This run uses the ASAP7 PDK with modified .lib files. The gates' delay, capacitance and power values were changed, so the results differ from those of the original ASAP7. The other PDK files (.lef, .gds, wire RC) are unchanged.

File: src/rtl/ex_mem_stage_if.sv
// ex_mem_stage_if -- bundle between the ID/EX register, the MEM/WB forwarding
// source and the EX/MEM register of the execute stage.
//
// Handshake: the stage has no valid/ready pair. 'stall' is the only flow
// control. While stall=1 the upstream stages hold PC, IF/ID and ID/EX, so every
// ID/EX field stays stable. When stall=0 the instruction on the ID/EX fields is
// consumed at the next posedge.
//
// Signals:
//   ID/EX      : ALUOp, RegDst, RegWrite, ALUSrc, MemWrite, MemRead, MemToReg,
//                RsData, RtData, immediate (funct = immediate[5:0]),
//                RsAddr, RtAddr, RdAddr
//   MEM/WB     : wb_RegWrite, wb_WriteAddr, wb_WriteData (forwarding source)
//   EX/MEM     : ALUResult_out, WriteData_out, WriteAddr_out, RegWrite_out,
//                MemWrite_out, MemRead_out, MemToReg_out
//   flow/debug : stall (combinational), mulState (multiplier FSM state)
// Modports: master = upstream/environment side, slave = the execute stage.
interface ex_mem_stage_if;
    logic [1:0]  ALUOp;
    logic        RegDst, RegWrite, ALUSrc, MemWrite, MemRead, MemToReg;
    logic [31:0] RsData, RtData, immediate;
    logic [4:0]  RsAddr, RtAddr, RdAddr;
    logic        wb_RegWrite;
    logic [4:0]  wb_WriteAddr;
    logic [31:0] wb_WriteData;
    logic [31:0] ALUResult_out, WriteData_out;
    logic [4:0]  WriteAddr_out;
    logic        RegWrite_out, MemWrite_out, MemRead_out, MemToReg_out;
    logic        stall;
    logic [1:0]  mulState;

    modport master (
        output ALUOp, RegDst, RegWrite, ALUSrc, MemWrite, MemRead, MemToReg,
               RsData, RtData, immediate, RsAddr, RtAddr, RdAddr,
               wb_RegWrite, wb_WriteAddr, wb_WriteData,
        input  ALUResult_out, WriteData_out, WriteAddr_out, RegWrite_out,
               MemWrite_out, MemRead_out, MemToReg_out, stall, mulState
    );

    modport slave (
        input  ALUOp, RegDst, RegWrite, ALUSrc, MemWrite, MemRead, MemToReg,
               RsData, RtData, immediate, RsAddr, RtAddr, RdAddr,
               wb_RegWrite, wb_WriteAddr, wb_WriteData,
        output ALUResult_out, WriteData_out, WriteAddr_out, RegWrite_out,
               MemWrite_out, MemRead_out, MemToReg_out, stall, mulState
    );
endinterface

File: src/rtl/ex_mem_stage.sv
// ex_mem_stage -- execute stage with operand forwarding, a single-cycle ALU,
// an iterative shift-add multiplier and the EX/MEM pipeline register.
//
// Ports:
//   clk   : clock, all state updates on posedge
//   rst_n : asynchronous active-low reset, clears outputs and the multiplier
//   bus   : ex_mem_stage_if.slave (ID/EX inputs, MEM/WB forward, EX/MEM outputs,
//           stall, mulState debug view)
module ex_mem_stage (
    input  logic           clk,
    input  logic           rst_n,
    ex_mem_stage_if.slave  bus
);
    typedef enum logic [1:0] {IDLE = 2'd0, BUSY = 2'd1, DONE = 2'd2} mulState_t;

    mulState_t   state;
    logic [4:0]  count;
    logic [31:0] mcand, mplier, product, mulRt;

    logic [5:0]  funct;
    logic        isMul;
    logic        exFwdA, exFwdB, wbFwdA, wbFwdB;
    logic [31:0] opA, fwdB, aluB, aluRes;
    logic [4:0]  destAddr;

    assign funct    = bus.immediate[5:0];
    assign isMul    = (bus.ALUOp == 2'b10) && (funct == 6'h18);
    assign destAddr = bus.RegDst ? bus.RdAddr : bus.RtAddr;

    // A load in EX/MEM has no data yet, so it is never an EX/MEM forward source.
    assign exFwdA = bus.RegWrite_out && (bus.WriteAddr_out != 5'd0) &&
                    (bus.WriteAddr_out == bus.RsAddr) && !bus.MemRead_out;
    assign exFwdB = bus.RegWrite_out && (bus.WriteAddr_out != 5'd0) &&
                    (bus.WriteAddr_out == bus.RtAddr) && !bus.MemRead_out;
    assign wbFwdA = bus.wb_RegWrite && (bus.wb_WriteAddr != 5'd0) &&
                    (bus.wb_WriteAddr == bus.RsAddr);
    assign wbFwdB = bus.wb_RegWrite && (bus.wb_WriteAddr != 5'd0) &&
                    (bus.wb_WriteAddr == bus.RtAddr);

    assign opA  = exFwdA ? bus.ALUResult_out : (wbFwdA ? bus.wb_WriteData : bus.RsData);
    assign fwdB = exFwdB ? bus.ALUResult_out : (wbFwdB ? bus.wb_WriteData : bus.RtData);
    assign aluB = bus.ALUSrc ? bus.immediate : fwdB;

    always_comb begin
        aluRes = 32'd0;
        case (bus.ALUOp)
            2'b00: aluRes = opA + aluB;
            2'b01: aluRes = opA - aluB;
            2'b11: aluRes = opA | aluB;
            default: begin
                case (funct)
                    6'h20: aluRes = opA + aluB;
                    6'h22: aluRes = opA - aluB;
                    6'h24: aluRes = opA & aluB;
                    6'h25: aluRes = opA | aluB;
                    6'h2A: aluRes = {31'd0, ($signed(opA) < $signed(aluB))};
                    default: aluRes = 32'd0;
                endcase
            end
        endcase
    end

    // Gated by rst_n so stall drops the instant reset is applied.
    assign bus.stall    = rst_n && (((state == IDLE) && isMul) || (state == BUSY));
    assign bus.mulState = state;

    always_ff @(posedge clk or negedge rst_n) begin
        if (!rst_n) begin
            state             <= IDLE;
            count             <= 5'd0;
            mcand             <= 32'd0;
            mplier            <= 32'd0;
            product           <= 32'd0;
            mulRt             <= 32'd0;
            bus.ALUResult_out <= 32'd0;
            bus.WriteData_out <= 32'd0;
            bus.WriteAddr_out <= 5'd0;
            bus.RegWrite_out  <= 1'b0;
            bus.MemWrite_out  <= 1'b0;
            bus.MemRead_out   <= 1'b0;
            bus.MemToReg_out  <= 1'b0;
        end else begin
            case (state)
                IDLE: begin
                    if (isMul) begin
                        // Latch forwarded operands now; forwarding sources change
                        // while the bubbles drain through EX/MEM.
                        mcand            <= opA;
                        mplier           <= aluB;
                        mulRt            <= fwdB;
                        product          <= 32'd0;
                        count            <= 5'd0;
                        state            <= BUSY;
                        bus.RegWrite_out <= 1'b0;
                        bus.MemWrite_out <= 1'b0;
                        bus.MemRead_out  <= 1'b0;
                    end else begin
                        bus.ALUResult_out <= aluRes;
                        bus.WriteData_out <= fwdB;
                        bus.WriteAddr_out <= destAddr;
                        bus.RegWrite_out  <= bus.RegWrite;
                        bus.MemWrite_out  <= bus.MemWrite;
                        bus.MemRead_out   <= bus.MemRead;
                        bus.MemToReg_out  <= bus.MemToReg;
                    end
                end
                BUSY: begin
                    if (mplier[0]) begin
                        product <= product + mcand;
                    end
                    mcand            <= mcand << 1;
                    mplier           <= mplier >> 1;
                    count            <= count + 5'd1;
                    bus.RegWrite_out <= 1'b0;
                    bus.MemWrite_out <= 1'b0;
                    bus.MemRead_out  <= 1'b0;
                    if (count == 5'd31) begin
                        state <= DONE;
                    end
                end
                DONE: begin
                    // ID/EX still holds the mul, so its controls are current.
                    bus.ALUResult_out <= product;
                    bus.WriteData_out <= mulRt;
                    bus.WriteAddr_out <= destAddr;
                    bus.RegWrite_out  <= bus.RegWrite;
                    bus.MemWrite_out  <= bus.MemWrite;
                    bus.MemRead_out   <= bus.MemRead;
                    bus.MemToReg_out  <= bus.MemToReg;
                    state             <= IDLE;
                end
                default: state <= IDLE;
            endcase
        end
    end
endmodule

File: src/flat_wrapper.sv
// flat-port wrapper written by rule: the top's interface ports become plain ports
module ex_mem_stage_flat 
  (clk, rst_n, bus_ALUOp, bus_RegDst, bus_RegWrite, bus_ALUSrc, bus_MemWrite, bus_MemRead, bus_MemToReg, bus_RsData, bus_RtData, bus_immediate, bus_RsAddr, bus_RtAddr, bus_RdAddr, bus_wb_RegWrite, bus_wb_WriteAddr, bus_wb_WriteData, bus_ALUResult_out, bus_WriteData_out, bus_WriteAddr_out, bus_RegWrite_out, bus_MemWrite_out, bus_MemRead_out, bus_MemToReg_out, bus_stall, bus_mulState);
  ex_mem_stage_if bus_i ();
  input  logic clk;
  input  logic rst_n;
  input wire logic [$bits(bus_i.ALUOp)-1:0] bus_ALUOp;
  input wire logic [$bits(bus_i.RegDst)-1:0] bus_RegDst;
  input wire logic [$bits(bus_i.RegWrite)-1:0] bus_RegWrite;
  input wire logic [$bits(bus_i.ALUSrc)-1:0] bus_ALUSrc;
  input wire logic [$bits(bus_i.MemWrite)-1:0] bus_MemWrite;
  input wire logic [$bits(bus_i.MemRead)-1:0] bus_MemRead;
  input wire logic [$bits(bus_i.MemToReg)-1:0] bus_MemToReg;
  input wire logic [$bits(bus_i.RsData)-1:0] bus_RsData;
  input wire logic [$bits(bus_i.RtData)-1:0] bus_RtData;
  input wire logic [$bits(bus_i.immediate)-1:0] bus_immediate;
  input wire logic [$bits(bus_i.RsAddr)-1:0] bus_RsAddr;
  input wire logic [$bits(bus_i.RtAddr)-1:0] bus_RtAddr;
  input wire logic [$bits(bus_i.RdAddr)-1:0] bus_RdAddr;
  input wire logic [$bits(bus_i.wb_RegWrite)-1:0] bus_wb_RegWrite;
  input wire logic [$bits(bus_i.wb_WriteAddr)-1:0] bus_wb_WriteAddr;
  input wire logic [$bits(bus_i.wb_WriteData)-1:0] bus_wb_WriteData;
  output wire logic [$bits(bus_i.ALUResult_out)-1:0] bus_ALUResult_out;
  output wire logic [$bits(bus_i.WriteData_out)-1:0] bus_WriteData_out;
  output wire logic [$bits(bus_i.WriteAddr_out)-1:0] bus_WriteAddr_out;
  output wire logic [$bits(bus_i.RegWrite_out)-1:0] bus_RegWrite_out;
  output wire logic [$bits(bus_i.MemWrite_out)-1:0] bus_MemWrite_out;
  output wire logic [$bits(bus_i.MemRead_out)-1:0] bus_MemRead_out;
  output wire logic [$bits(bus_i.MemToReg_out)-1:0] bus_MemToReg_out;
  output wire logic [$bits(bus_i.stall)-1:0] bus_stall;
  output wire logic [$bits(bus_i.mulState)-1:0] bus_mulState;
  assign bus_i.ALUOp = bus_ALUOp;
  assign bus_i.RegDst = bus_RegDst;
  assign bus_i.RegWrite = bus_RegWrite;
  assign bus_i.ALUSrc = bus_ALUSrc;
  assign bus_i.MemWrite = bus_MemWrite;
  assign bus_i.MemRead = bus_MemRead;
  assign bus_i.MemToReg = bus_MemToReg;
  assign bus_i.RsData = bus_RsData;
  assign bus_i.RtData = bus_RtData;
  assign bus_i.immediate = bus_immediate;
  assign bus_i.RsAddr = bus_RsAddr;
  assign bus_i.RtAddr = bus_RtAddr;
  assign bus_i.RdAddr = bus_RdAddr;
  assign bus_i.wb_RegWrite = bus_wb_RegWrite;
  assign bus_i.wb_WriteAddr = bus_wb_WriteAddr;
  assign bus_i.wb_WriteData = bus_wb_WriteData;
  assign bus_ALUResult_out = bus_i.ALUResult_out;
  assign bus_WriteData_out = bus_i.WriteData_out;
  assign bus_WriteAddr_out = bus_i.WriteAddr_out;
  assign bus_RegWrite_out = bus_i.RegWrite_out;
  assign bus_MemWrite_out = bus_i.MemWrite_out;
  assign bus_MemRead_out = bus_i.MemRead_out;
  assign bus_MemToReg_out = bus_i.MemToReg_out;
  assign bus_stall = bus_i.stall;
  assign bus_mulState = bus_i.mulState;
  ex_mem_stage u_core (.clk(clk), .rst_n(rst_n), .bus(bus_i));
endmodule
File: config.mk
export PLATFORM = asap7
export DESIGN_NAME = ex_mem_stage_flat
export DESIGN_NICKNAME = d
export VERILOG_FILES = /design/src/rtl/ex_mem_stage_if.sv /design/src/rtl/ex_mem_stage.sv /design/src/flat_wrapper.sv
export SDC_FILE = /design/constraint.sdc
export NUM_CORES = 1
export LEC_CHECK = 0
export BC_NLDM_LIB_FILES = /design/modified/asap7sc7p5t_AO_RVT_FF_nldm_211120.lib /design/modified/asap7sc7p5t_INVBUF_RVT_FF_nldm_220122.lib /design/modified/asap7sc7p5t_OA_RVT_FF_nldm_211120.lib /design/modified/asap7sc7p5t_SIMPLE_RVT_FF_nldm_211120.lib /design/modified/asap7sc7p5t_SEQ_RVT_FF_nldm_220123.lib
export BUFFER_PORTS_ARGS = -buffer_cell BUFx2_ASAP7_75t_R
export CAP_MARGIN = 20
export CORE_UTILIZATION = 35
export CORNER = BC
export CTS_CLUSTER_DIAMETER = 15
export DETAILED_ROUTE_END_ITERATION = 6
export PLACE_DENSITY_LB_ADDON = 0.12
export RECOVER_POWER = 25
export SLEW_MARGIN = 10
export SYNTH_ARGS = -nofsm -noshare
export SYNTH_HDL_FRONTEND = slang
export SYNTH_SLANG_ARGS = --single-unit
File: constraint.sdc
# times in ps, capacitances in fF
create_clock -name clk -period 1070 [get_ports clk]
set_clock_uncertainty 10 [all_clocks]
set_input_delay 160.5 -clock clk [delete_from_list [all_inputs] [get_ports clk]]
set_output_delay 160.5 -clock clk [all_outputs]
set_load 0.5 [all_outputs]
File: asap7_excerpts/config.mk
# Some lines of asap7/config.mk
# The design's config.mk overrides what is set with ?=.
export DONT_USE_CELLS          = *x1p*_ASAP7* *xp*_ASAP7*
export DONT_USE_CELLS          += SDF* ICG*
export IO_PLACER_H             ?= M4
export IO_PLACER_V             ?= M5
export PLACE_DENSITY ?= 0.60
export MIN_ROUTING_LAYER       ?= M2
export MIN_CLK_ROUTING_LAYER   ?= M4
export MAX_ROUTING_LAYER       ?= M7
File: asap7_excerpts/tech.lef
# Some lines of asap7/lef/asap7_tech_1x_201209.lef
LAYER M1
  TYPE ROUTING ;
  DIRECTION VERTICAL ;
  PITCH 0.036 ;
  WIDTH 0.018 ;
END M1
LAYER M2
  TYPE ROUTING ;
  DIRECTION HORIZONTAL ;
  WIDTH 0.018 ;
  PITCH 0.045 0.036 ;
END M2
LAYER M3
  TYPE ROUTING ;
  DIRECTION VERTICAL ;
  PITCH 0.036 ;
  WIDTH 0.018 ;
END M3
LAYER M4
  TYPE ROUTING ;
  DIRECTION HORIZONTAL ;
  PITCH 0.048 ;
  WIDTH 0.024 ;
END M4
LAYER M5
  TYPE ROUTING ;
  DIRECTION VERTICAL ;
  PITCH 0.048 ;
  WIDTH 0.024 ;
END M5
LAYER M6
  TYPE ROUTING ;
  DIRECTION HORIZONTAL ;
  PITCH 0.064 ;
  WIDTH 0.032 ;
END M6
LAYER M7
  TYPE ROUTING ;
  DIRECTION VERTICAL ;
  PITCH 0.064 ;
  WIDTH 0.032 ;
  TYPE ROUTING ;
  DIRECTION VERTICAL ;
END M7
# Some lines of asap7/lef/asap7sc7p5t_28_R_1x_220121a.lef
SITE asap7sc7p5t
  CLASS CORE ;
  SIZE 0.054 BY 0.270 ;
END asap7sc7p5t
File: asap7_excerpts/setRC.tcl
# Some lines of asap7/setRC.tcl
# Resistance in kohm and capacitance in fF, per um of wire. Final timing uses extracted values instead.
set_layer_rc -layer M2 -resistance 4.62311E-02 -capacitance 1.84542E-01
set_layer_rc -layer M3 -resistance 3.63251E-02 -capacitance 1.53955E-01
set_layer_rc -layer M4 -resistance 2.03083E-02 -capacitance 1.89434E-01
set_layer_rc -layer M5 -resistance 1.93005E-02 -capacitance 1.71593E-01
set_layer_rc -layer M6 -resistance 1.18619E-02 -capacitance 1.76146E-01
set_layer_rc -layer M7 -resistance 1.25311E-02 -capacitance 1.47030E-01
set_wire_rc -signal -resistance 3.23151E-02 -capacitance 1.73323E-01
set_wire_rc -clock -resistance 5.13971E-02 -capacitance 1.44549E-01
File: asap7_excerpts/modified/cells.lib
/* modified .lib (not the original values) */
/* An excerpt, not the whole library; the values are the modified ones that the flow read. It holds,
   for a selection of cell families, the type with the most instances after synthesis of run 1. Some
   cells of the worst setup path after layout of run 1 are included. Some of that path's arcs have
   their delay table, with only the index points near the path's slews and loads. Of an arc's
   conditions, only those that set its delay on the path are kept. Further tables are examples, with
   their first few index points only. All files have the units and conditions of the first.
   Everything else is left out. */
/* /design/modified/asap7sc7p5t_AO_RVT_FF_nldm_211120.lib (modified) */
library (asap7sc7p5t_AO_RVT_FF_nldm_211120) {
  delay_model : table_lookup;
  capacitive_load_unit (1,ff);
  leakage_power_unit : "1pW";
  time_unit : "1ps";
  voltage_unit : "1V";
  nom_voltage : 0.77;
  lu_table_template (delay_template_7x7_x1) {
    variable_1 : input_net_transition;
    variable_2 : total_output_net_capacitance;
  }
  power_lut_template (power_template_7x7_x1) {
    variable_1 : input_transition_time;
    variable_2 : total_output_net_capacitance;
  }
  cell (AO21x1_ASAP7_75t_R) {
    area : 0.08748;
    leakage_power () {
      value : 143.526;
    }
    pin (Y) {
      direction : output;
      function : "(A1 * A2) + (B)";
      internal_power () {
        related_pin : "B";
        when : "(!A1 * !A2)";
        rise_power (power_template_7x7_x1) {
          index_1 ("5, 10, 20");
          index_2 ("0.72, 1.44");
          values ( \
            "0.0896854, 0.0939046", \
            "0.085379, 0.0888509", \
            "0.0828576, 0.0860047" \
          );
        }
      }
    }
    pin (A1) {
      direction : input;
      capacitance : 0.75021;
    }
    pin (A2) {
      direction : input;
      capacitance : 0.767349;
    }
    pin (B) {
      direction : input;
      capacitance : 0.7677;
    }
  }
  cell (AOI211x1_ASAP7_75t_R) {
    area : 0.17496;
    pin (Y) {
      direction : output;
      function : "(!A1 * !B * !C) + (!A2 * !B * !C)";
      timing () {
        related_pin : "C";
        timing_sense : negative_unate;
        timing_type : combinational;
        when : "(!A1 * A2 * !B)";
        cell_fall (delay_template_7x7_x1) {
          index_1 ("40, 80, 160, 320");
          index_2 ("1.44, 2.88");
          values ( \
            "9.34768, 12.6882", \
            "12.0171, 16.4482", \
            "15.4235, 21.2697", \
            "19.6183, 27.2876" \
          );
        }
      }
    }
    pin (A1) {
      direction : input;
      capacitance : 1.10808;
    }
    pin (A2) {
      direction : input;
      capacitance : 1.20637;
    }
    pin (B) {
      direction : input;
      capacitance : 1.17984;
    }
    pin (C) {
      direction : input;
      capacitance : 1.28221;
    }
  }
}
/* /design/modified/asap7sc7p5t_INVBUF_RVT_FF_nldm_220122.lib (modified) */
library (asap7sc7p5t_INVBUF_RVT_FF_nldm_211120) {
  lu_table_template (delay_template_7x7_x1) {
    variable_1 : input_net_transition;
    variable_2 : total_output_net_capacitance;
  }
  cell (BUFx2_ASAP7_75t_R) {
    area : 0.0729;
    leakage_power () {
      value : 151.343;
    }
    pin (Y) {
      direction : output;
      function : "A";
    }
    pin (A) {
      direction : input;
      capacitance : 0.577042;
    }
  }
  cell (BUFx3_ASAP7_75t_R) {
    area : 0.08748;
    pin (Y) {
      direction : output;
      function : "A";
      timing () {
        related_pin : "A";
        timing_sense : positive_unate;
        timing_type : combinational;
        cell_rise (delay_template_7x7_x1) {
          index_1 ("40, 80, 160");
          index_2 ("46.08, 92.16");
          values ( \
            "52.2651, 87.6673", \
            "56.5237, 92.0495", \
            "61.9103, 97.3382" \
          );
        }
      }
    }
    pin (A) {
      direction : input;
      capacitance : 0.693513;
    }
  }
  cell (INVx1_ASAP7_75t_R) {
    area : 0.04374;
    leakage_power () {
      value : 51.5336;
    }
    pin (Y) {
      direction : output;
      function : "!A";
      timing () {
        related_pin : "A";
        timing_sense : negative_unate;
        timing_type : combinational;
        cell_rise (delay_template_7x7_x1) {
          index_1 ("5, 10, 20");
          index_2 ("0.72, 1.44, 2.88");
          values ( \
            "4.94214, 6.82132, 10.5011", \
            "6.34855, 8.42151, 12.0847", \
            "8.33889, 11.0924, 15.4313" \
          );
        }
      }
    }
    pin (A) {
      direction : input;
      capacitance : 0.813622;
    }
  }
}
/* /design/modified/asap7sc7p5t_OA_RVT_FF_nldm_211120.lib (modified) */
library (asap7sc7p5t_OA_RVT_FF_nldm_211120) {
  lu_table_template (delay_template_7x7_x1) {
    variable_1 : input_net_transition;
    variable_2 : total_output_net_capacitance;
  }
  cell (OA21x2_ASAP7_75t_R) {
    area : 0.10206;
    leakage_power () {
      value : 166.934;
    }
    pin (Y) {
      direction : output;
      function : "(A1 * B) + (A2 * B)";
    }
    pin (A1) {
      direction : input;
      capacitance : 0.618357;
    }
    pin (A2) {
      direction : input;
      capacitance : 0.64849;
    }
    pin (B) {
      direction : input;
      capacitance : 0.636321;
    }
  }
  cell (OAI21x1_ASAP7_75t_R) {
    area : 0.11664;
    pin (Y) {
      direction : output;
      function : "(!A1 * !A2) + (!B)";
      timing () {
        related_pin : "A1";
        timing_sense : negative_unate;
        timing_type : combinational;
        cell_rise (delay_template_7x7_x1) {
          index_1 ("20, 40, 80");
          index_2 ("2.88, 5.76, 11.52");
          values ( \
            "18.3166, 25.8406, 40.6819", \
            "23.6685, 32.4676, 47.3747", \
            "31.1167, 42.4198, 60.1548" \
          );
        }
      }
    }
    pin (A1) {
      direction : input;
      capacitance : 1.23921;
    }
    pin (A2) {
      direction : input;
      capacitance : 1.07892;
    }
    pin (B) {
      direction : input;
      capacitance : 1.37889;
    }
  }
}
/* /design/modified/asap7sc7p5t_SIMPLE_RVT_FF_nldm_211120.lib (modified) */
library (asap7sc7p5t_SIMPLE_RVT_FF_nldm_250407) {
  lu_table_template (delay_template_7x7) {
    variable_1 : input_net_transition;
    variable_2 : total_output_net_capacitance;
  }
  power_lut_template (power_template_7x7) {
    variable_1 : input_transition_time;
    variable_2 : total_output_net_capacitance;
  }
  cell (AND2x2_ASAP7_75t_R) {
    area : 0.08748;
    cell_leakage_power : 129.773;
    leakage_power () {
      value : 129.773;
    }
    pin (Y) {
      direction : output;
      function : "(A * B)";
      timing () {
        related_pin : "A";
        timing_sense : positive_unate;
        timing_type : combinational;
        cell_rise (delay_template_7x7) {
          index_1 ("5, 10, 20");
          index_2 ("1.44, 2.88");
          values ( \
            "8.94248, 10.4737", \
            "9.53936, 11.0691", \
            "10.6046, 12.1425" \
          );
        }
      }
    }
    pin (A) {
      direction : input;
      capacitance : 0.695598;
    }
    pin (B) {
      direction : input;
      capacitance : 0.709724;
    }
  }
  cell (MAJx2_ASAP7_75t_R) {
    area : 0.13122;
    cell_leakage_power : 144.297;
    leakage_power () {
      value : 144.297;
    }
    pin (Y) {
      direction : output;
      function : "(A * B) + (A * C) + (B * C)";
      timing () {
        related_pin : "A";
        timing_sense : positive_unate;
        timing_type : combinational;
        cell_rise (delay_template_7x7) {
          index_1 ("5, 10");
          index_2 ("1.44, 2.88");
          values ( \
            "16.076, 18.5631", \
            "17.4732, 19.9565" \
          );
        }
      }
    }
    pin (A) {
      direction : input;
      capacitance : 0.706295;
    }
    pin (B) {
      direction : input;
      capacitance : 1.33825;
    }
    pin (C) {
      direction : input;
      capacitance : 1.15245;
    }
  }
  cell (NAND2x1_ASAP7_75t_R) {
    area : 0.08748;
    cell_leakage_power : 111.725;
    leakage_power () {
      value : 111.725;
    }
    pin (Y) {
      direction : output;
      function : "(!A) + (!B)";
      timing () {
        related_pin : "A";
        timing_sense : negative_unate;
        timing_type : combinational;
        cell_rise (delay_template_7x7) {
          index_1 ("5, 10, 20");
          index_2 ("0.72, 1.44");
          values ( \
            "5.27336, 6.6349", \
            "6.38791, 7.75758", \
            "8.36012, 9.98981" \
          );
        }
      }
      internal_power () {
        related_pin : "B";
        rise_power (power_template_7x7) {
          index_1 ("5, 10, 20");
          index_2 ("0.72, 1.44, 2.88");
          values ( \
            "0.284891, 0.311478, 0.335805", \
            "0.259838, 0.282905, 0.309735", \
            "0.25098, 0.26478, 0.283293" \
          );
        }
      }
    }
    pin (A) {
      direction : input;
      capacitance : 1.29478;
    }
    pin (B) {
      direction : input;
      capacitance : 1.29666;
    }
  }
  cell (NOR2x1_ASAP7_75t_R) {
    area : 0.08748;
    cell_leakage_power : 70.1855;
    leakage_power () {
      value : 70.1855;
    }
    pin (Y) {
      direction : output;
      function : "(!A * !B)";
    }
    pin (A) {
      direction : input;
      capacitance : 1.12212;
    }
    pin (B) {
      direction : input;
      capacitance : 1.13732;
    }
  }
  cell (NOR3x2_ASAP7_75t_R) {
    area : 0.2916;
    pin (Y) {
      direction : output;
      function : "(!A * !B * !C)";
      timing () {
        related_pin : "C";
        timing_sense : negative_unate;
        timing_type : combinational;
        cell_rise (delay_template_7x7) {
          index_1 ("10, 20, 40");
          index_2 ("23.04, 46.08, 92.16");
          values ( \
            "38.5677, 68.6915, 128.908", \
            "40.5138, 70.6663, 130.866", \
            "43.9732, 74.152, 134.35" \
          );
        }
      }
    }
    pin (A) {
      direction : input;
      capacitance : 2.98748;
    }
    pin (B) {
      direction : input;
      capacitance : 2.9205;
    }
    pin (C) {
      direction : input;
      capacitance : 2.71084;
    }
  }
  cell (OR2x2_ASAP7_75t_R) {
    area : 0.08748;
    cell_leakage_power : 108.935;
    leakage_power () {
      value : 108.935;
    }
    pin (Y) {
      direction : output;
      function : "(A) + (B)";
    }
    pin (A) {
      direction : input;
      capacitance : 0.654496;
    }
    pin (B) {
      direction : input;
      capacitance : 0.652128;
    }
  }
  cell (OR4x1_ASAP7_75t_R) {
    area : 0.10206;
    pin (Y) {
      direction : output;
      function : "(A) + (B) + (C) + (D)";
      timing () {
        related_pin : "A";
        timing_sense : positive_unate;
        timing_type : combinational;
        cell_fall (delay_template_7x7) {
          index_1 ("40, 80");
          index_2 ("2.88, 5.76");
          values ( \
            "28.5565, 34.5679", \
            "34.021, 40.1167" \
          );
        }
      }
    }
    pin (A) {
      direction : input;
      capacitance : 0.7489;
    }
    pin (B) {
      direction : input;
      capacitance : 0.699555;
    }
    pin (C) {
      direction : input;
      capacitance : 0.698061;
    }
    pin (D) {
      direction : input;
      capacitance : 0.718705;
    }
  }
  cell (TIEHIx1_ASAP7_75t_R) {
    area : 0.04374;
    cell_leakage_power : 1.13295;
    leakage_power () {
      value : 1.13295;
    }
    pin (H) {
      direction : output;
      function : "1";
    }
  }
  cell (XNOR2x1_ASAP7_75t_R) {
    area : 0.17496;
    pin (Y) {
      direction : output;
      function : "(A * B) + (!A * !B)";
      timing () {
        related_pin : "B";
        timing_sense : positive_unate;
        timing_type : combinational;
        when : "A";
        cell_fall (delay_template_7x7) {
          index_1 ("10, 20");
          index_2 ("0.72, 1.44, 2.88");
          values ( \
            "15.9246, 17.8317, 21.3114", \
            "19.1883, 21.0949, 24.5763" \
          );
        }
      }
    }
    pin (A) {
      direction : input;
      capacitance : 1.96703;
    }
    pin (B) {
      direction : input;
      capacitance : 1.98811;
    }
  }
  cell (XNOR2x2_ASAP7_75t_R) {
    area : 0.16038;
    cell_leakage_power : 158.996;
    leakage_power () {
      value : 158.996;
    }
    pin (Y) {
      direction : output;
      function : "(A * B) + (!A * !B)";
    }
    pin (A) {
      direction : input;
      capacitance : 1.26622;
    }
    pin (B) {
      direction : input;
      capacitance : 1.18678;
    }
  }
}
/* /design/modified/asap7sc7p5t_SEQ_RVT_FF_nldm_220123.lib (modified) */
library (asap7sc7p5t_SEQ_RVT_FF_nldm_220123) {
  lu_table_template (delay_template_7x7) {
    variable_1 : input_net_transition;
    variable_2 : total_output_net_capacitance;
  }
  power_lut_template (passive_power_template_7x1) {
    variable_1 : input_transition_time;
  }
  cell (DFFASRHQNx1_ASAP7_75t_R) {
    area : 0.37908;
    leakage_power () {
      value : 303.167;
    }
    pin (QN) {
      direction : output;
      function : "IQN";
      timing () {
        related_pin : "CLK";
        timing_sense : non_unate;
        timing_type : rising_edge;
        cell_rise (delay_template_7x7) {
          index_1 ("5, 10");
          index_2 ("0.72, 1.44, 2.88");
          values ( \
            "38.4217, 42.0948, 48.1576", \
            "39.9974, 43.681, 49.7467" \
          );
        }
      }
    }
    pin (CLK) {
      direction : input;
      capacitance : 0.52831;
      internal_power () {
        when : "(!D * !RESETN * !SETN * !QN)";
        rise_power (passive_power_template_7x1) {
          index_1 ("5, 10");
          values ( \
            "0.24084, 0.237355" \
          );
        }
      }
    }
    pin (D) {
      direction : input;
      capacitance : 0.6546;
    }
    pin (RESETN) {
      direction : input;
      capacitance : 0.843054;
    }
    pin (SETN) {
      direction : input;
      capacitance : 1.22268;
    }
    ff (IQN,IQNN) {
      clear : "!SETN";
      clocked_on : "CLK";
      next_state : "!D";
      preset : "!RESETN";
    }
  }
}
# results with the modified .lib
; After elaboration in Yosys (flattened, before gate mapping)
; Index checks and enable logic that the tools add are counted.
[word_totals]
ff_bits = 208
in_bits = 159
output_inout_bits = 76
elab_cells = 99
[op_classes]
addsub = 4
order_cmp = 1
n_eq_ne = 20
n_mux = 34
bitwise = 2
n_reduce_logical = 25
[ops]
columns = cell, n
row1 = 2-to-1 mux 32 bit, 11
row2 = one-hot mux 32 bit (2 select lines), 5
row3 = one-hot mux 32 bit (5 select lines), 1
row4 = one-hot mux 32 bit (3 select lines), 1
row5 = adder 32 bit, 2
row6 = AND 32 bit, 1
row7 = less-than comparator 32 bit, 1
row8 = OR 32 bit, 1
row9 = subtractor 32 bit, 1
row10 = == test 6 bit (second input constant), 5
row11 = == test 5 bit, 4
row12 = one-hot mux 5 bit (2 select lines), 2
row13 = 2-to-1 mux 5 bit, 3
row14 = logical AND 1 bit, 11
row15 = nonzero test 5 bit, 2
row16 = one-hot mux 1 bit (3 select lines), 3
row17 = AND reduction 2 bit, 4
row18 = == test 2 bit (second input constant), 3
row19 = == test 6 x 5 -> 1 bit (second input constant), 1
row20 = adder 5 x 1 -> 5 bit (second input constant), 1
row21 = == test 5 bit (second input constant), 1
row22 = == test 2 x 1 -> 1 bit (second input constant), 2
row23 = zero test 2 bit, 2
row24 = 2-to-1 mux 1 bit, 4
row25 = 10 further kinds, 14

; Depth between registers and ports, before layout
; Gate-level depths: netlist of run 1.
[depth]
depth_word = 11
mapped_depth = 20

; Least setup slack after synthesis of run 1
; Ideal clock, no wire load.
[synth_timing]
path_type = input -> register
from = in bus_wb_WriteAddr[4]
to = reg, netlist name u_core.bus.ALUResult_out[28]
setup_ps = 4.8
arrival_ps = 503.0
required_time_ps = 1055.2
path_slack_ps = 552.2
cell_stages = 20
path_cell_list = BUFx6f > OR5x2 > NAND2x2 > OR4x2 > BUFx12f > BUFx12f > AOI211x1 > OAI21x1 > NAND2x1 > FAx1 > INVx1 > OA21x2 > AO221x1 > AO21x1 > OA21x2 > OA21x2 > OA21x2 > OA211x2 > XOR2x1 > AO21x2
[synth_via]
elab_chain_cells = 11
elab_cells_between_ends = 19
cone_classes = add/sub (2) / eq/ne (2) / mux (9) / bitwise (2) / reduce/logical (4)
[synth_rtl]
columns = element, line_no
row1 = start: declaration, flat_wrapper.sv:21  ; input wire logic [$bits(bus_i.wb_WriteAddr)-1:0] bus_wb_WriteAddr;
row2 = nonzero test 5 bit, "ex_mem_stage.sv:35, ex_mem_stage.sv:37"
row3 = logical AND 1 bit, "ex_mem_stage.sv:35, ex_mem_stage.sv:37"
row4 = logical AND 1 bit, ex_mem_stage.sv:37  ; assign wbFwdB = bus.wb_RegWrite && (bus.wb_WriteAddr != 5'd0) &&
row5 = 2-to-1 mux 32 bit (2 in a row), ex_mem_stage.sv:41  ; assign fwdB = exFwdB ? bus.ALUResult_out : (wbFwdB ? bus.wb_WriteData : bus.RtData);
row6 = 2-to-1 mux 32 bit, ex_mem_stage.sv:42  ; assign aluB = bus.ALUSrc ? bus.immediate : fwdB;
row7 = "subtractor 32 bit, or another cell as far along", "ex_mem_stage.sv:48, ex_mem_stage.sv:53"
row8 = one-hot mux 32 bit (5 select lines), ex_mem_stage.sv:51  ; case (funct)
row9 = one-hot mux 32 bit (3 select lines) (*), ex_mem_stage.sv:46  ; case (bus.ALUOp)
row10 = 2-to-1 mux 32 bit (*), ex_mem_stage.sv:85  ; if (isMul) begin
row11 = one-hot mux 32 bit (2 select lines) (*), ex_mem_stage.sv:83  ; case (state)
; Mark *: on every way between the ends. The rest lies on a longest branch, timed or not. The select of a mux whose other input is x is not followed.
; A chain may end at the register's enable or synchronous reset.

; Final worst setup path of run 1
[layout_timing]
from = in bus_RtAddr[3]
to = reg, netlist name u_core.bus.ALUResult_out[21]
[layout_via]
elab_chain_cells = 10
elab_cells_between_ends = 16
cone_classes = add/sub (2) / eq/ne (2) / mux (7) / bitwise (2) / reduce/logical (3)
[layout_rtl]
columns = element, line_no
row1 = start: declaration, flat_wrapper.sv:18  ; input wire logic [$bits(bus_i.RtAddr)-1:0] bus_RtAddr;
row2 = "== test 5 bit, on equally long branches", "ex_mem_stage.sv:38, ex_mem_stage.sv:34"
row3 = "logical AND 1 bit, on equally long branches", "ex_mem_stage.sv:37, ex_mem_stage.sv:33"
row4 = 2-to-1 mux 32 bit / logical AND 1 bit (equally long branches), "ex_mem_stage.sv:41, ex_mem_stage.sv:34"
row5 = 2-to-1 mux 32 bit (*), ex_mem_stage.sv:41
row6 = 2-to-1 mux 32 bit (*), ex_mem_stage.sv:42
row7 = "subtractor 32 bit, or another cell as far along", "ex_mem_stage.sv:48, ex_mem_stage.sv:53"
row8 = one-hot mux 32 bit (5 select lines), ex_mem_stage.sv:51
row9 = one-hot mux 32 bit (3 select lines) (*), ex_mem_stage.sv:46
row10 = 2-to-1 mux 32 bit (*), ex_mem_stage.sv:85
row11 = one-hot mux 32 bit (2 select lines) (*), ex_mem_stage.sv:83
; Marked as above.

; The excerpt's cells in the synthesized netlist of run 1
[synth_cells_by_type]
columns = cell_type, n, total_area_um2
row1 = AO21x1, 232, 20.295
row2 = DFFASRHQNx1, 208, 78.849
row3 = INVx1, 207, 9.054
row4 = BUFx2, 152, 11.081
row5 = NAND2x1, 131, 11.460
row6 = AND2x2, 122, 10.673
row7 = OA21x2, 107, 10.920
row8 = OAI21x1, 81, 9.448
row9 = OR2x2, 81, 7.086
row10 = MAJx2, 78, 10.235
row11 = XNOR2x2, 55, 8.821
row12 = NOR2x1, 49, 4.287
row13 = AOI211x1, 31, 5.424
row14 = BUFx3, 21, 1.837
row15 = OR4x1, 17, 1.735
row16 = XNOR2x1, 13, 2.274
row17 = NOR3x2, 1, 0.292
row18 = TIEHIx1, 1, 0.044
row19 = other types (35), 658, 87.626
row20 = total, 2245, 291.440

; Worst setup path after layout of run 1, arc by arc
; Extracted parasitics: loads include the wires, and delays are computed at the effective capacitance, not at the whole load.
[layout_path_start]
path_type = input -> register
port_arrival_ps = 160.5
[layout_arcs]
columns = cell_type, pins, edges, input_wire_delay_ps, input_transition_ps, fanout, load_fF, arc_delay_ps
row1 = BUFx2, A->Y, fall->fall, 0.0, 0.1, 4, 5.07, 14.5
row2 = XNOR2x1, B->Y, fall->fall, 0.5, 14.5, 1, 0.84, 17.7
row3 = OR3x1, A->Y, fall->fall, 0.1, 16.2, 2, 3.64, 22.2
row4 = NOR3x2, C->Y, fall->rise, 0.3, 17.7, 32, 42.31, 56.6
row5 = BUFx3, A->Y, rise->rise, 9.3, 148.9, 50, 55.10, 47.5
row6 = AOI211x1, C->Y, rise->fall, 35.0, 151.8, 3, 2.84, 20.5
row7 = OAI21x1, A1->Y, fall->rise, 0.2, 34.2, 4, 4.31, 26.1
row8 = XNOR2x2, A->Y, rise->fall, 0.6, 36.5, 11, 12.29, 49.6
row9 = OR4x1, A->Y, fall->fall, 2.2, 41.6, 6, 4.90, 32.8
row10 = OR5x1, D->Y, fall->fall, 0.4, 25.0, 1, 0.59, 25.3
row11 = OA211x2, B->Y, fall->fall, 0.1, 8.5, 4, 5.42, 33.6
row12 = OA211x2, A2->Y, fall->fall, 1.2, 23.1, 1, 0.64, 26.5
row13 = OA211x2, A2->Y, fall->fall, 0.0, 9.5, 1, 1.14, 23.3
row14 = OAI22x1, B1->Y, fall->rise, 0.1, 10.6, 1, 0.78, 10.7
[layout_capture]
arrival_ps = 617.3
required_time_ps = 1099.3
path_slack_ps = 482.0

# results with the modified .lib
==> results of run 1 <==
==> worst paths after layout <==
kind | endpoint | startpoint
setup / recovery | u_core.bus.ALUResult_out[21] | bus_RtAddr[3]
hold / removal | u_core.mulRt[19] | u_core.mulRt[19]
setup reg to reg | u_core.bus.ALUResult_out[21] | u_core.bus.WriteAddr_out[3]
hold reg to reg | u_core.mulRt[19] | u_core.mulRt[19]
max in group asynchronous | u_core.bus.ALUResult_out[17] | rst_n
min in group asynchronous | u_core.bus.ALUResult_out[4] | rst_n
==> logic make-up (layout without fill, tap and decap cells) <==
kind of cell | after synthesis | count (layout)
buf+inv | 395 | 490
flops | 208 | 208
xor+xnor | 117 | 117
fa+ha+maj | 81 | 81
simple gates | 589 | 589
other cells | 1 | 208
compound gates | 854 | 854
==> area by class of cell <==
cell class              count  area [sq um]
clock buffers              20          4.83
clock inverters             5         0.700
fillers                  4236           505
inverters                 209          9.17
multi-input cells        1641           189
flip-flops and latches    208          78.8
well taps                 266          7.76
tie cells                 208          9.10
repair buffers            256          20.0
==> synthesized netlist by cell type, drive strengths merged, types with 2 or more instances <==
| cell type | count |
|---|---|
| AO21 | 233 |
| INV | 209 |
| DFFASRHQN | 208 |
| BUF | 186 |
| NAND2 | 132 |
| AND2 | 122 |
| OA21 | 107 |
| OAI21 | 81 |
| OR2 | 81 |
| AOI21 | 80 |
| MAJ | 78 |
| OA211 | 77 |
| XNOR2 | 68 |
| AND3 | 62 |
| OR3 | 52 |
| OA222 | 50 |
| NOR2 | 49 |
| XOR2 | 49 |
| AO221 | 47 |
| OAI22 | 32 |
| AND5 | 31 |
| AOI211 | 31 |
| AND4 | 21 |
| AOI221 | 21 |
| AO32 | 20 |
| AO22 | 19 |
| OA22 | 18 |
| OA31 | 18 |
| OR4 | 18 |
| OR5 | 13 |
| AO31 | 9 |
| AOI22 | 6 |
| NAND3 | 4 |
| NOR3 | 4 |
| FA | 3 |
| OA221 | 2 |
==> registers in the layout, summed over array words and instances (netlist names) <==
signal / flops
u_core.bus.ALUResult_out: 32
u_core.bus.WriteData_out: 32
u_core.mcand: 32
u_core.mplier: 32
u_core.mulRt: 32
u_core.product: 32
u_core.bus.WriteAddr_out: 5
u_core.count: 5
u_core.bus.mulState: 2
u_core.bus.MemRead_out: 1
u_core.bus.MemToReg_out: 1
u_core.bus.MemWrite_out: 1
u_core.bus.RegWrite_out: 1
==> per-layer routing <==
metal  GRT usage [%]  share of wire (%)  up-vias
M7                 0                  0        -
M6                 0              0.051        0
M5              2.19                2.9        6
M4              3.72                 11      231
M3              24.4                 49     1697
M2              27.7                 38    14345
M1                 -                  -     8510
==> critical path, cell delays in order <==
cell                  delay (ps)
BUFx2_ASAP7_75t_R             14
XNOR2x1_ASAP7_75t_R           18
OR3x1_ASAP7_75t_R             22
NOR3x2_ASAP7_75t_R            57
BUFx3_ASAP7_75t_R             48
AOI211x1_ASAP7_75t_R          21
OAI21x1_ASAP7_75t_R           26
XNOR2x2_ASAP7_75t_R           50
OR4x1_ASAP7_75t_R             33
OR5x1_ASAP7_75t_R             25
OA211x2_ASAP7_75t_R           34
OA211x2_ASAP7_75t_R           26
OA211x2_ASAP7_75t_R           23
OAI22x1_ASAP7_75t_R           11
==> per-stage QoR <==
step	total power [uW]	std cells
after floorplan	1040	2452
after global placement	1150	2781
after detailed placement	1160	2787
after CTS	1380	2812
after global routing	1430	2813
final	1380	2813
==> power groups by stage <==
stage               combinational, uW  clock [uW]  sequential [uW]
floorplan                         698           0              345
global placement                  740           0              412
detailed placement                745           0              412
CTS                               747         228              409
global route                      780         237              416
finish                            749         225              407
==> summary.txt, run 1 <==
STATUS
-------------------------------------------------------------------------------------------
Outcome                                                                        complete, no violations

FLOORPLAN
-------------------------------------------------------------------------------------------
Total die area                                                                    952 sq um
Boundary pin count                                                                      235
Width of the die                                                                    30.9 um
Area of the core                                                                  824 sq um
Y dimension of the die                                                              30.9 um
Effective utilization at floorplan                                                    35.4%
Cell Rows                                                                               106

WORST SETUP PATH
-------------------------------------------------------------------------------------------
Required @ worst endpoint                                                           1099 ps
Number of cells on the worst reg-to-reg path                                             13
Maximum fanout along the worst path                                                      50
Critical Setup Path Class                                                      input port to register
Nature of the critical path endpoint                                               register
Critical path data arrival time                                                      617 ps
Type of element launching the critical path                                      input port
Reg2Reg Setup Slack                                                                  504 ps

CLOCKING
-------------------------------------------------------------------------------------------
Cell chosen for the clock root                                                 BUFx8_ASAP7_75t_R
Count of H-tree levels built during CTS                                                   1
Post-cts resize count                                                                     0
Total CTS buffers                                                                        15
Total number of clock tree sinks                                                        208
Hold-fix buffers at CTS                                                                   0
Worst-path clk slew                                                                   12 ps
Clock tree from TritonCTS                                                             built
Clock latency on the worst-skew pair                                                  60 ps
Longest Clk Path Bufs                                                                     3
Post CTS Setup Buffer Count                                                               0

FLOW RUN
-------------------------------------------------------------------------------------------
Max Cap Viol                                                                              0

SYNTH
-------------------------------------------------------------------------------------------
Largest area contributor in the netlist                                        DFFASRHQNx1_ASAP7_75t_R
Synth Flop Type                                                                DFFASRHQNx1_ASAP7_75t_R
Share of Yosys cell area claimed by the top area cell type                            27.1%
Simple-gate area share of the yosys netlist                                           18.6%
Synthesized-area fraction occupied by adder cells                                     3.72%
Average footprint of a synthesized cell                                         0.130 sq um
Cell area after synthesis                                                         291 sq um
Compound-gate portion of the synthesized area                                         35.8%
Synthesis Warnings                                                                        1
Sequential fraction of the synthesis area                                             27.1%
Asr flop ratio synth                                                                   100%
Post-synth cell types                                                                    53
Main combinational cell family by area after synthesis                         compound AO/OA/AOI/OAI gates
Xor and xnor area share after synthesis                                               6.51%
Cell types with the largest area share after synthesis                         DFFASRHQNx1_ASAP7_75t_R, AO21x1_ASAP7_75t_R, NAND2x1_ASAP7_75t_R
Synthesized instance count                                                             2245
Register bit count reported by yosys                                                    208

POWER AND IR DROP
-------------------------------------------------------------------------------------------
Peak VDD IR                                                                         1400 uV
Switching part of the total power                                                     48.8%
Share of total power in sequential cells                                              29.5%
Leakage dissipation                                                                0.247 uW
NetSw                                                                                674 uW
Power density over cell area                                                   4330 nW/um^2
Share of power burned in the clock network                                            16.3%
Internal power contribution                                                          707 uW
Combinational cell fraction of total power                                            54.2%

STA
-------------------------------------------------------------------------------------------
Final critical-path share of the clock period                                         54.9%
Final Critical Period                                                                588 ps
Final setup fails                                                                         0
PnR worst setup slack                                                                482 ps
F_max                                                                              1.70 GHz
Sum of negative setup slack                                                            0 ps
Unrepaired setup endpoints after global routing                                       false
Relative slew margins                                                                 23.0%
Max Transition Viols Final                                                                0
Number of failing hold endpoints at the final stage                                       0
Transition time at the pin with the least slew margin                                246 ps
Hold Worst Slack                                                                    27.9 ps

GLOBAL ROUTE
-------------------------------------------------------------------------------------------
GRT overflow                                                                              0
Total routing resource utilization after global routing                               11.9%
Via count of the first global-routing pass                                            21423
Pin count of the biggest net entering global routing                                     57
Wire length of the first global-routing pass                                       14000 um

FINAL LAYOUT
-------------------------------------------------------------------------------------------
Fraction of final layout cells sized beyond drive strength 1                          37.6%
Signed area change from the synthesized netlist to the final layout                   9.44%
Most common cell after layout, fill and taps aside                             BUFx2_ASAP7_75t_R
Final core utilization                                                                38.7%
Top library cells by usage in the layout, fill and taps aside                  BUFx2_ASAP7_75t_R, AO21x1_ASAP7_75t_R, DFFASRHQNx1_ASAP7_75t_R, TIEHIx1_ASAP7_75t_R, INVx1_ASAP7_75t_R
Antenna fix cells                                                                         0
Final #Nets                                                                            2701
Fin area                                                                          319 sq um

ROUTE
-------------------------------------------------------------------------------------------
Pre-Repair DR Iteration Count                                                             5
M3 wire len                                                                         4770 um
Wire length after detailed routing                                                  9820 um
Total via count after detailed routing                                                24789
WL per Instance                                                                     3.49 um
Number of design-rule violations left by the first detailed-router iteration            521
Routed wire length on M4                                                            1040 um
Count of antenna-violating nets left after detailed routing                               0
M2 wire length                                                                      3720 um
Routed vias/inst                                                                       8.81
Total DRC errors in the routed layout                                                     0

PLACEMENT
-------------------------------------------------------------------------------------------
Final GP Congestion                                                                   0.619
Half-perimeter wire length after detailed placement                                 7660 um
Placed instance area                                                              313 sq um
Worst setup slack after placement                                                    436 ps
Count of port buffers added during placement                                            234

HOLD PATH
-------------------------------------------------------------------------------------------
Worst hold stages                                                                         1
Hold WC Path Type                                                              register to register

(Power assumes the default switching activity.)
==> inputs of run 2 (changes only) <==
clock period = 520 ps   (was 1070 ps; I/O delays follow)
# results with the modified .lib
==> summary.txt, run 2 (same netlist as run 1, synthesis figures left out) <==
FINAL LAYOUT
-------------------------------------------------------------------------------------------
Most common cell after layout, fill and taps aside                             BUFx2_ASAP7_75t_R   unchanged
Signed area change from the synthesized netlist to the final layout                   10.3%   was 9.44%
Top library cells by usage in the layout, fill and taps aside                  BUFx2_ASAP7_75t_R, AO21x1_ASAP7_75t_R, DFFASRHQNx1_ASAP7_75t_R, TIEHIx1_ASAP7_75t_R, INVx1_ASAP7_75t_R   unchanged
Final #Nets                                                                            2724   was 2701
Antenna fix cells                                                                         0   unchanged
Fraction of final layout cells sized beyond drive strength 1                          38.2%   was 37.6%
Final core utilization                                                                39.0%   was 38.7%

WORST SETUP PATH
-------------------------------------------------------------------------------------------
Number of cells on the worst reg-to-reg path                                             18   was 13
Type of element launching the critical path                                        register   was input port
Count of buffer and inverter cells on the critical path                                   3   was 2
Critical-path cell list                                                        AND5x1, OR3x2, NOR3x2, BUFx6f, AOI211x1, OAI21x1, INVx2, FAx1, INVx1, OA21x2, AO221x1, AO21x1, OA21x2, OA21x2, OA21x2, OA211x2, XOR2x1, AO21x2   was BUFx2, XNOR2x1, OR3x1, NOR3x2, BUFx3, AOI211x1, OAI21x1, XNOR2x2, OR4x1, OR5x1, OA211x2, OA211x2, OA211x2, OAI22x1
Required @ worst endpoint                                                            562 ps   was 1099 ps
Logic depth of the worst path, buffers included                                          18   was 14
Kind of cell adding the most delay to the critical path                        compound AO/OA/AOI/OAI gates   unchanged
Maximum fanout along the worst path                                                      19   was 50
Critical path data arrival time                                                      499 ps   was 617 ps
Critical Setup Path Class                                                      register to register   was input port to register
Most used cell along the critical path                                         OA21x2_ASAP7_75t_R   was OA211x2_ASAP7_75t_R
Nature of the critical path endpoint                                               register   unchanged
Critical path's slowest cell                                                   DFFASRHQNx1_ASAP7_75t_R   was NOR3x2_ASAP7_75t_R
Critical Path Max Stage Delay                                                         68 ps   was 57 ps

CLOCKING
-------------------------------------------------------------------------------------------
Total number of clock tree sinks                                                        208   unchanged
Clock tree from TritonCTS                                                             built   unchanged
Count of H-tree levels built during CTS                                                   1   unchanged
Cell chosen for the clock root                                                 BUFx8_ASAP7_75t_R   unchanged
Post-cts resize count                                                                     0   unchanged
Total CTS buffers                                                                        15   unchanged
Longest Clk Path Bufs                                                                     3   unchanged
Hold-fix buffers at CTS                                                                   0   unchanged
Clock latency on the worst-skew pair                                                  59 ps   was 60 ps
Worst-path clk slew                                                                   12 ps   about the same
Post CTS Setup Buffer Count                                                               0   unchanged

FLOW RUN
-------------------------------------------------------------------------------------------
Max Cap Viol                                                                              0   unchanged

ROUTE
-------------------------------------------------------------------------------------------
Count of antenna-violating nets left after detailed routing                               0   unchanged
Routed vias/inst                                                                       8.72   was 8.81
Total via count after detailed routing                                                24726   was 24789
Wire length after detailed routing                                                  9960 um   was 9820 um
Pre-Repair DR Iteration Count                                                             5   unchanged
Number of design-rule violations left by the first detailed-router iteration            735   was 521
Total DRC errors in the routed layout                                                     0   unchanged
WL per Instance                                                                     3.51 um   was 3.49 um

GLOBAL ROUTE
-------------------------------------------------------------------------------------------
Global Route M4 Usage                                                                 3.88%   was 3.72%
M2 routing resource usage after global routing                                        28.2%   was 27.7%
Total routing resource utilization after global routing                               12.0%   was 11.9%
Via count of the first global-routing pass                                            21274   was 21423
Wire length of the first global-routing pass                                       14100 um   was 14000 um
M3 Track Usage GR                                                                     24.7%   was 24.4%
GRT overflow                                                                              0   unchanged
Layer with the highest usage                                                             M2   unchanged
Pin count of the biggest net entering global routing                                     86   was 57

FLOORPLAN
-------------------------------------------------------------------------------------------
Y dimension of the die                                                              30.9 um   unchanged
Effective utilization at floorplan                                                    35.4%   unchanged
Total die area                                                                    952 sq um   unchanged
Cell Rows                                                                               106   unchanged
Area of the core                                                                  824 sq um   unchanged
Width of the die                                                                    30.9 um   unchanged
Boundary pin count                                                                      235   unchanged

STA
-------------------------------------------------------------------------------------------
Relative slew margins                                                                0.590%   was 23.0%
Sum of negative setup slack                                                            0 ps   unchanged
F_max                                                                              2.19 GHz
Number of failing hold endpoints at the final stage                                       0   unchanged
Final setup fails                                                                         0   unchanged
Final critical-path share of the clock period                                         87.9%
Transition time at the pin with the least slew margin                                318 ps   was 246 ps
Unrepaired setup endpoints after global routing                                       false   unchanged
Final Critical Period                                                                457 ps
Max Transition Viols Final                                                                0   unchanged
Hold Worst Slack                                                                    14.6 ps   was 27.9 ps

POWER AND IR DROP
-------------------------------------------------------------------------------------------
Peak VDD IR                                                                         3550 uV   was 1400 uV
Power density over cell area                                                   8960 nW/um^2   was 4330 nW/um^2
Leakage dissipation                                                                0.252 uW   was 0.247 uW

PLACEMENT
-------------------------------------------------------------------------------------------
Count of port buffers added during placement                                            234   unchanged
Final GP Congestion                                                                   0.628   was 0.619
Half-perimeter wire length after detailed placement                                 7760 um   was 7660 um

STATUS
-------------------------------------------------------------------------------------------
Outcome                                                                        complete, no violations   unchanged

HOLD PATH
-------------------------------------------------------------------------------------------
Hold WC Path Type                                                              input port to asynchronous set/reset pin   was register to register

==> run 2: worst paths after layout <==
kind	from	endpoint	slack, ps
worst max-delay path	u_core.bus.WriteAddr_out[3]	u_core.bus.ALUResult_out[28]	63
worst min-delay path	rst_n	u_core.mcand[0]	15
worst max register to register	u_core.bus.WriteAddr_out[3]	u_core.bus.ALUResult_out[28]	63
worst min register to register	u_core.mulRt[21]	u_core.mulRt[21]	28
max in group asynchronous	rst_n	u_core.bus.ALUResult_out[27]	282
min in group clk	bus_MemWrite	u_core.bus.MemWrite_out	18
==> run 2: area by class of cell <==
class                      instances  area (sq um)
multi-input combinational       1641           189
tap                              266          7.76
sequential                       208          78.8
tie                              208          9.10
inverter                         209          9.17
timing repair buffer             279          22.0
fill                            4310           502
clock buffer                      18          5.32
clock inverter                     7         0.773
==> run 2: report_power, final <==
group	total (uW)	internal (uW)	switching, uW
Combinational	1550	694	854
Clock	496	237	258
Sequential	837	557	280
Total	2880	1490	1390
==> run 2: metrics by stage <==
| step | cells | setup WS, ps | area (sq um) | total power [uW] |
|---|---|---|---|---|
| floorplan | 2452 | 84.7 | 300 | 2150 |
| global placement | 2808 | 49.1 | 315 | 2370 |
| detailed placement | 2810 | 45.4 | 315 | 2390 |
| CTS | 2835 | 68.1 | 321 | 2890 |
| global route | 2836 | 50.9 | 321 | 2990 |
| finish | 2836 | 62.7 | 321 | 2880 |
==> run 2: layer usage <==
metal / up-vias / wire (um)
M1: 8558 / -
M6: 0 / 1
M7: - / 0
M3: 1606 / 4850
M4: 171 / 1050
M2: 14389 / 3830
M5: 2 / 223
==> inputs of run 3 (changes only) <==
CORE_MARGIN = 0.5   (was default)
# results with the modified .lib
==> summary.txt, run 3 (same netlist as run 1, synthesis figures left out) <==
STA
-------------------------------------------------------------------------------------------
Number of failing hold endpoints at the final stage                                       0   unchanged
Relative slew margins                                                                -24.2%   was 0.590%
Final Critical Period                                                                463 ps   was 457 ps
Unrepaired setup endpoints after global routing                                       false   unchanged
Final critical-path share of the clock period                                         89.1%   was 87.9%
Sum of negative setup slack                                                            0 ps   unchanged
Final setup fails                                                                         0   unchanged
F_max                                                                              2.16 GHz   was 2.19 GHz
Max Transition Viols Final                                                               69   was 0
Transition time at the pin with the least slew margin                                397 ps   was 318 ps

WORST SETUP PATH
-------------------------------------------------------------------------------------------
Critical path data arrival time                                                      492 ps   was 499 ps
Critical path's slowest cell                                                   DFFASRHQNx1_ASAP7_75t_R   unchanged
Critical Path Max Stage Delay                                                         67 ps   was 68 ps
Required @ worst endpoint                                                            549 ps   was 562 ps
Most used cell along the critical path                                         OA211x2_ASAP7_75t_R   was OA21x2_ASAP7_75t_R
Maximum fanout along the worst path                                                      14   was 19
Type of element launching the critical path                                        register   unchanged
Nature of the critical path endpoint                                               register   unchanged
Destination of the critical timing path                                        u_core.bus.ALUResult_out[21]   was u_core.bus.ALUResult_out[28]
Capture point of the worst reg-to-reg path                                     u_core.bus.ALUResult_out[21]   was u_core.bus.ALUResult_out[28]
FF-to-FF Start                                                                 u_core.bus.WriteAddr_out[3]   unchanged
Launching element of the worst setup path                                      u_core.bus.WriteAddr_out[3]   unchanged
Number of cells on the worst reg-to-reg path                                             12   was 18
Reg2Reg Setup Slack                                                                   57 ps   was 63 ps
Critical Setup Path Class                                                      register to register   unchanged
Critical-path cell list                                                        XNOR2x2, OR5x1, OR3x1, OA31x2, XNOR2x1, OR2x2, OA211x2, OR5x1, OA211x2, OA211x2, OA211x2, OAI22x1   was AND5x1, OR3x2, NOR3x2, BUFx6f, AOI211x1, OAI21x1, INVx2, FAx1, INVx1, OA21x2, AO221x1, AO21x1, OA21x2, OA21x2, OA21x2, OA211x2, XOR2x1, AO21x2

ROUTE
-------------------------------------------------------------------------------------------
Routed wire length on M4                                                             902 um   was 1050 um
Count of antenna-violating nets left after detailed routing                               0   unchanged
Pre-Repair DR Iteration Count                                                             4   was 5
Total via count after detailed routing                                                24764   was 24726
Wire length after detailed routing                                                  9710 um   was 9960 um
WL per Instance                                                                     3.43 um   was 3.51 um
M2 wire length                                                                      3820 um   was 3830 um
M3 wire len                                                                         4800 um   was 4850 um
Total DRC errors in the routed layout                                                     0   unchanged
Number of design-rule violations left by the first detailed-router iteration            598   was 735
Routed vias/inst                                                                       8.74   was 8.72

CLOCKING
-------------------------------------------------------------------------------------------
Count of H-tree levels built during CTS                                                   1   unchanged
Total CTS buffers                                                                        15   unchanged
Total number of clock tree sinks                                                        208   unchanged
Hold-fix buffers at CTS                                                                   0   unchanged
Worst-path clk slew                                                                   14 ps   was 12 ps
Post-cts resize count                                                                     0   unchanged
Longest Clk Path Bufs                                                                     3   unchanged
Clock tree from TritonCTS                                                             built   unchanged
Clock latency on the worst-skew pair                                                  58 ps   was 59 ps
Cell chosen for the clock root                                                 BUFx8_ASAP7_75t_R   unchanged
Post CTS Setup Buffer Count                                                               0   unchanged

FINAL LAYOUT
-------------------------------------------------------------------------------------------
Most common cell after layout, fill and taps aside                             BUFx2_ASAP7_75t_R   unchanged
Antenna fix cells                                                                         0   unchanged
Fill cell instance count of the final layout                                           4268   was 4310
Top library cells by usage in the layout, fill and taps aside                  BUFx2_ASAP7_75t_R, AO21x1_ASAP7_75t_R, DFFASRHQNx1_ASAP7_75t_R, TIEHIx1_ASAP7_75t_R, INVx1_ASAP7_75t_R   unchanged
Final Instance Count excl. Fillers                                                     2835   was 2836
Final #Nets                                                                            2724   unchanged
Fraction of final layout cells sized beyond drive strength 1                          38.1%   was 38.2%
Signed area change from the synthesized netlist to the final layout                   9.96%   was 10.3%

GLOBAL ROUTE
-------------------------------------------------------------------------------------------
Via count of the first global-routing pass                                            21357   was 21274
GRT overflow                                                                              0   unchanged
Wire length of the first global-routing pass                                       13800 um   was 14100 um
Total routing resource utilization after global routing                               12.7%   was 12.0%
Pin count of the biggest net entering global routing                                     89   was 86

FLOORPLAN
-------------------------------------------------------------------------------------------
Boundary pin count                                                                      235   unchanged
Y dimension of the die                                                              29.9 um   was 30.9 um
Cell Rows                                                                               106   unchanged
Total die area                                                                    891 sq um   was 952 sq um
Effective utilization at floorplan                                                    35.4%   unchanged
Width of the die                                                                    29.9 um   was 30.9 um
Area of the core                                                                  824 sq um   unchanged

FLOW RUN
-------------------------------------------------------------------------------------------
Max Cap Viol                                                                              1   was 0

STATUS
-------------------------------------------------------------------------------------------
Violated checks                                                                capacitance limit, slew limit
Outcome                                                                        complete, but fails checks   was complete, no violations

PLACEMENT
-------------------------------------------------------------------------------------------
Placed instance count                                                                  2811   was 2810
Count of port buffers added during placement                                            234   unchanged
Half-perimeter wire length after detailed placement                                 7590 um   was 7760 um
Final GP Congestion                                                                   0.625   was 0.628

HOLD PATH
-------------------------------------------------------------------------------------------
Hold WC Path Type                                                              input port to asynchronous set/reset pin   unchanged

POWER AND IR DROP
-------------------------------------------------------------------------------------------
Power density over cell area                                                   8900 nW/um^2   was 8960 nW/um^2
Peak VDD IR                                                                         3030 uV   was 3550 uV
Leakage dissipation                                                                0.250 uW   was 0.252 uW

[run 3: report_power, final]
group | internal [uW] | switching [uW] | leakage, uW | total (uW)
logic | 694 | 856 | 0.203 | 1550
clock network | 200 | 263 | 0.00874 | 464
registers | 557 | 279 | 0.0381 | 837
total | 1450 | 1400 | 0.250 | 2850
[run 3: area by class of cell]
| type | instances | area (sq um) | share of cell area (%) |
|---|---|---|---|
| Clock buffer | 16 | 4.49 | 1.40 |
| Timing Repair Buffer | 279 | 21.8 | 6.80 |
| Sequential cell | 208 | 78.8 | 24.6 |
| Inverter | 209 | 9.17 | 2.86 |
| Multi-Input combinational cell | 1641 | 189 | 58.8 |
| Tie cell | 208 | 9.10 | 2.84 |
| Clock inverter | 8 | 0.787 | 0.246 |
| Tap cell | 266 | 7.76 | 2.42 |
[run 3: routing by layer]
layer | up-vias | track usage, % | share of wire (%)
M5 | 2 | 1.52 | 2.0
M1 | 8557 | - | -
M3 | 1663 | 26.4 | 49
M4 | 196 | 2.93 | 9.3
M2 | 14346 | 30.6 | 39
M7 | - | 0 | 0
M6 | 0 | 0 | 0.010
[run 3: per-stage QoR]
stage                     utilization, %  hold WS (ps)  instance area [sq um]  power, uW  setup WS [ps]
after global placement              38.2          27.4                    315       2380           50.8
after global routing                38.9          14.2                    320       2950           49.3
after CTS                           38.9          11.7                    321       2860           65.4
after detailed placement            38.3          27.8                    315       2390           46.5
final                               38.9          17.0                    320       2850           56.6
after floorplan                        -          26.6                    300       2150           84.7
[run 3: worst min path at each step]
stage                     slack [ps]        startpoint                      end  cells after the start
after floorplan                   27  u_core.mulRt[10]         u_core.mulRt[10]                      1
after global placement            27  u_core.mulRt[21]         u_core.mulRt[21]                      1
after detailed placement          28   u_core.mulRt[9]          u_core.mulRt[9]                      1
after CTS                         12             rst_n        u_core.product[3]                      1
after global routing              14      bus_MemWrite  u_core.bus.MemWrite_out                      2
final                             17             rst_n        u_core.product[3]                      1
[run 3: worst max-delay path: cells and delay by family, from the launching register on]
kind | cells | cell delay (ps)
compound gates | 6 | 156
xor+xnor | 2 | 81
flops | 1 | 67
simple gates | 4 | 113
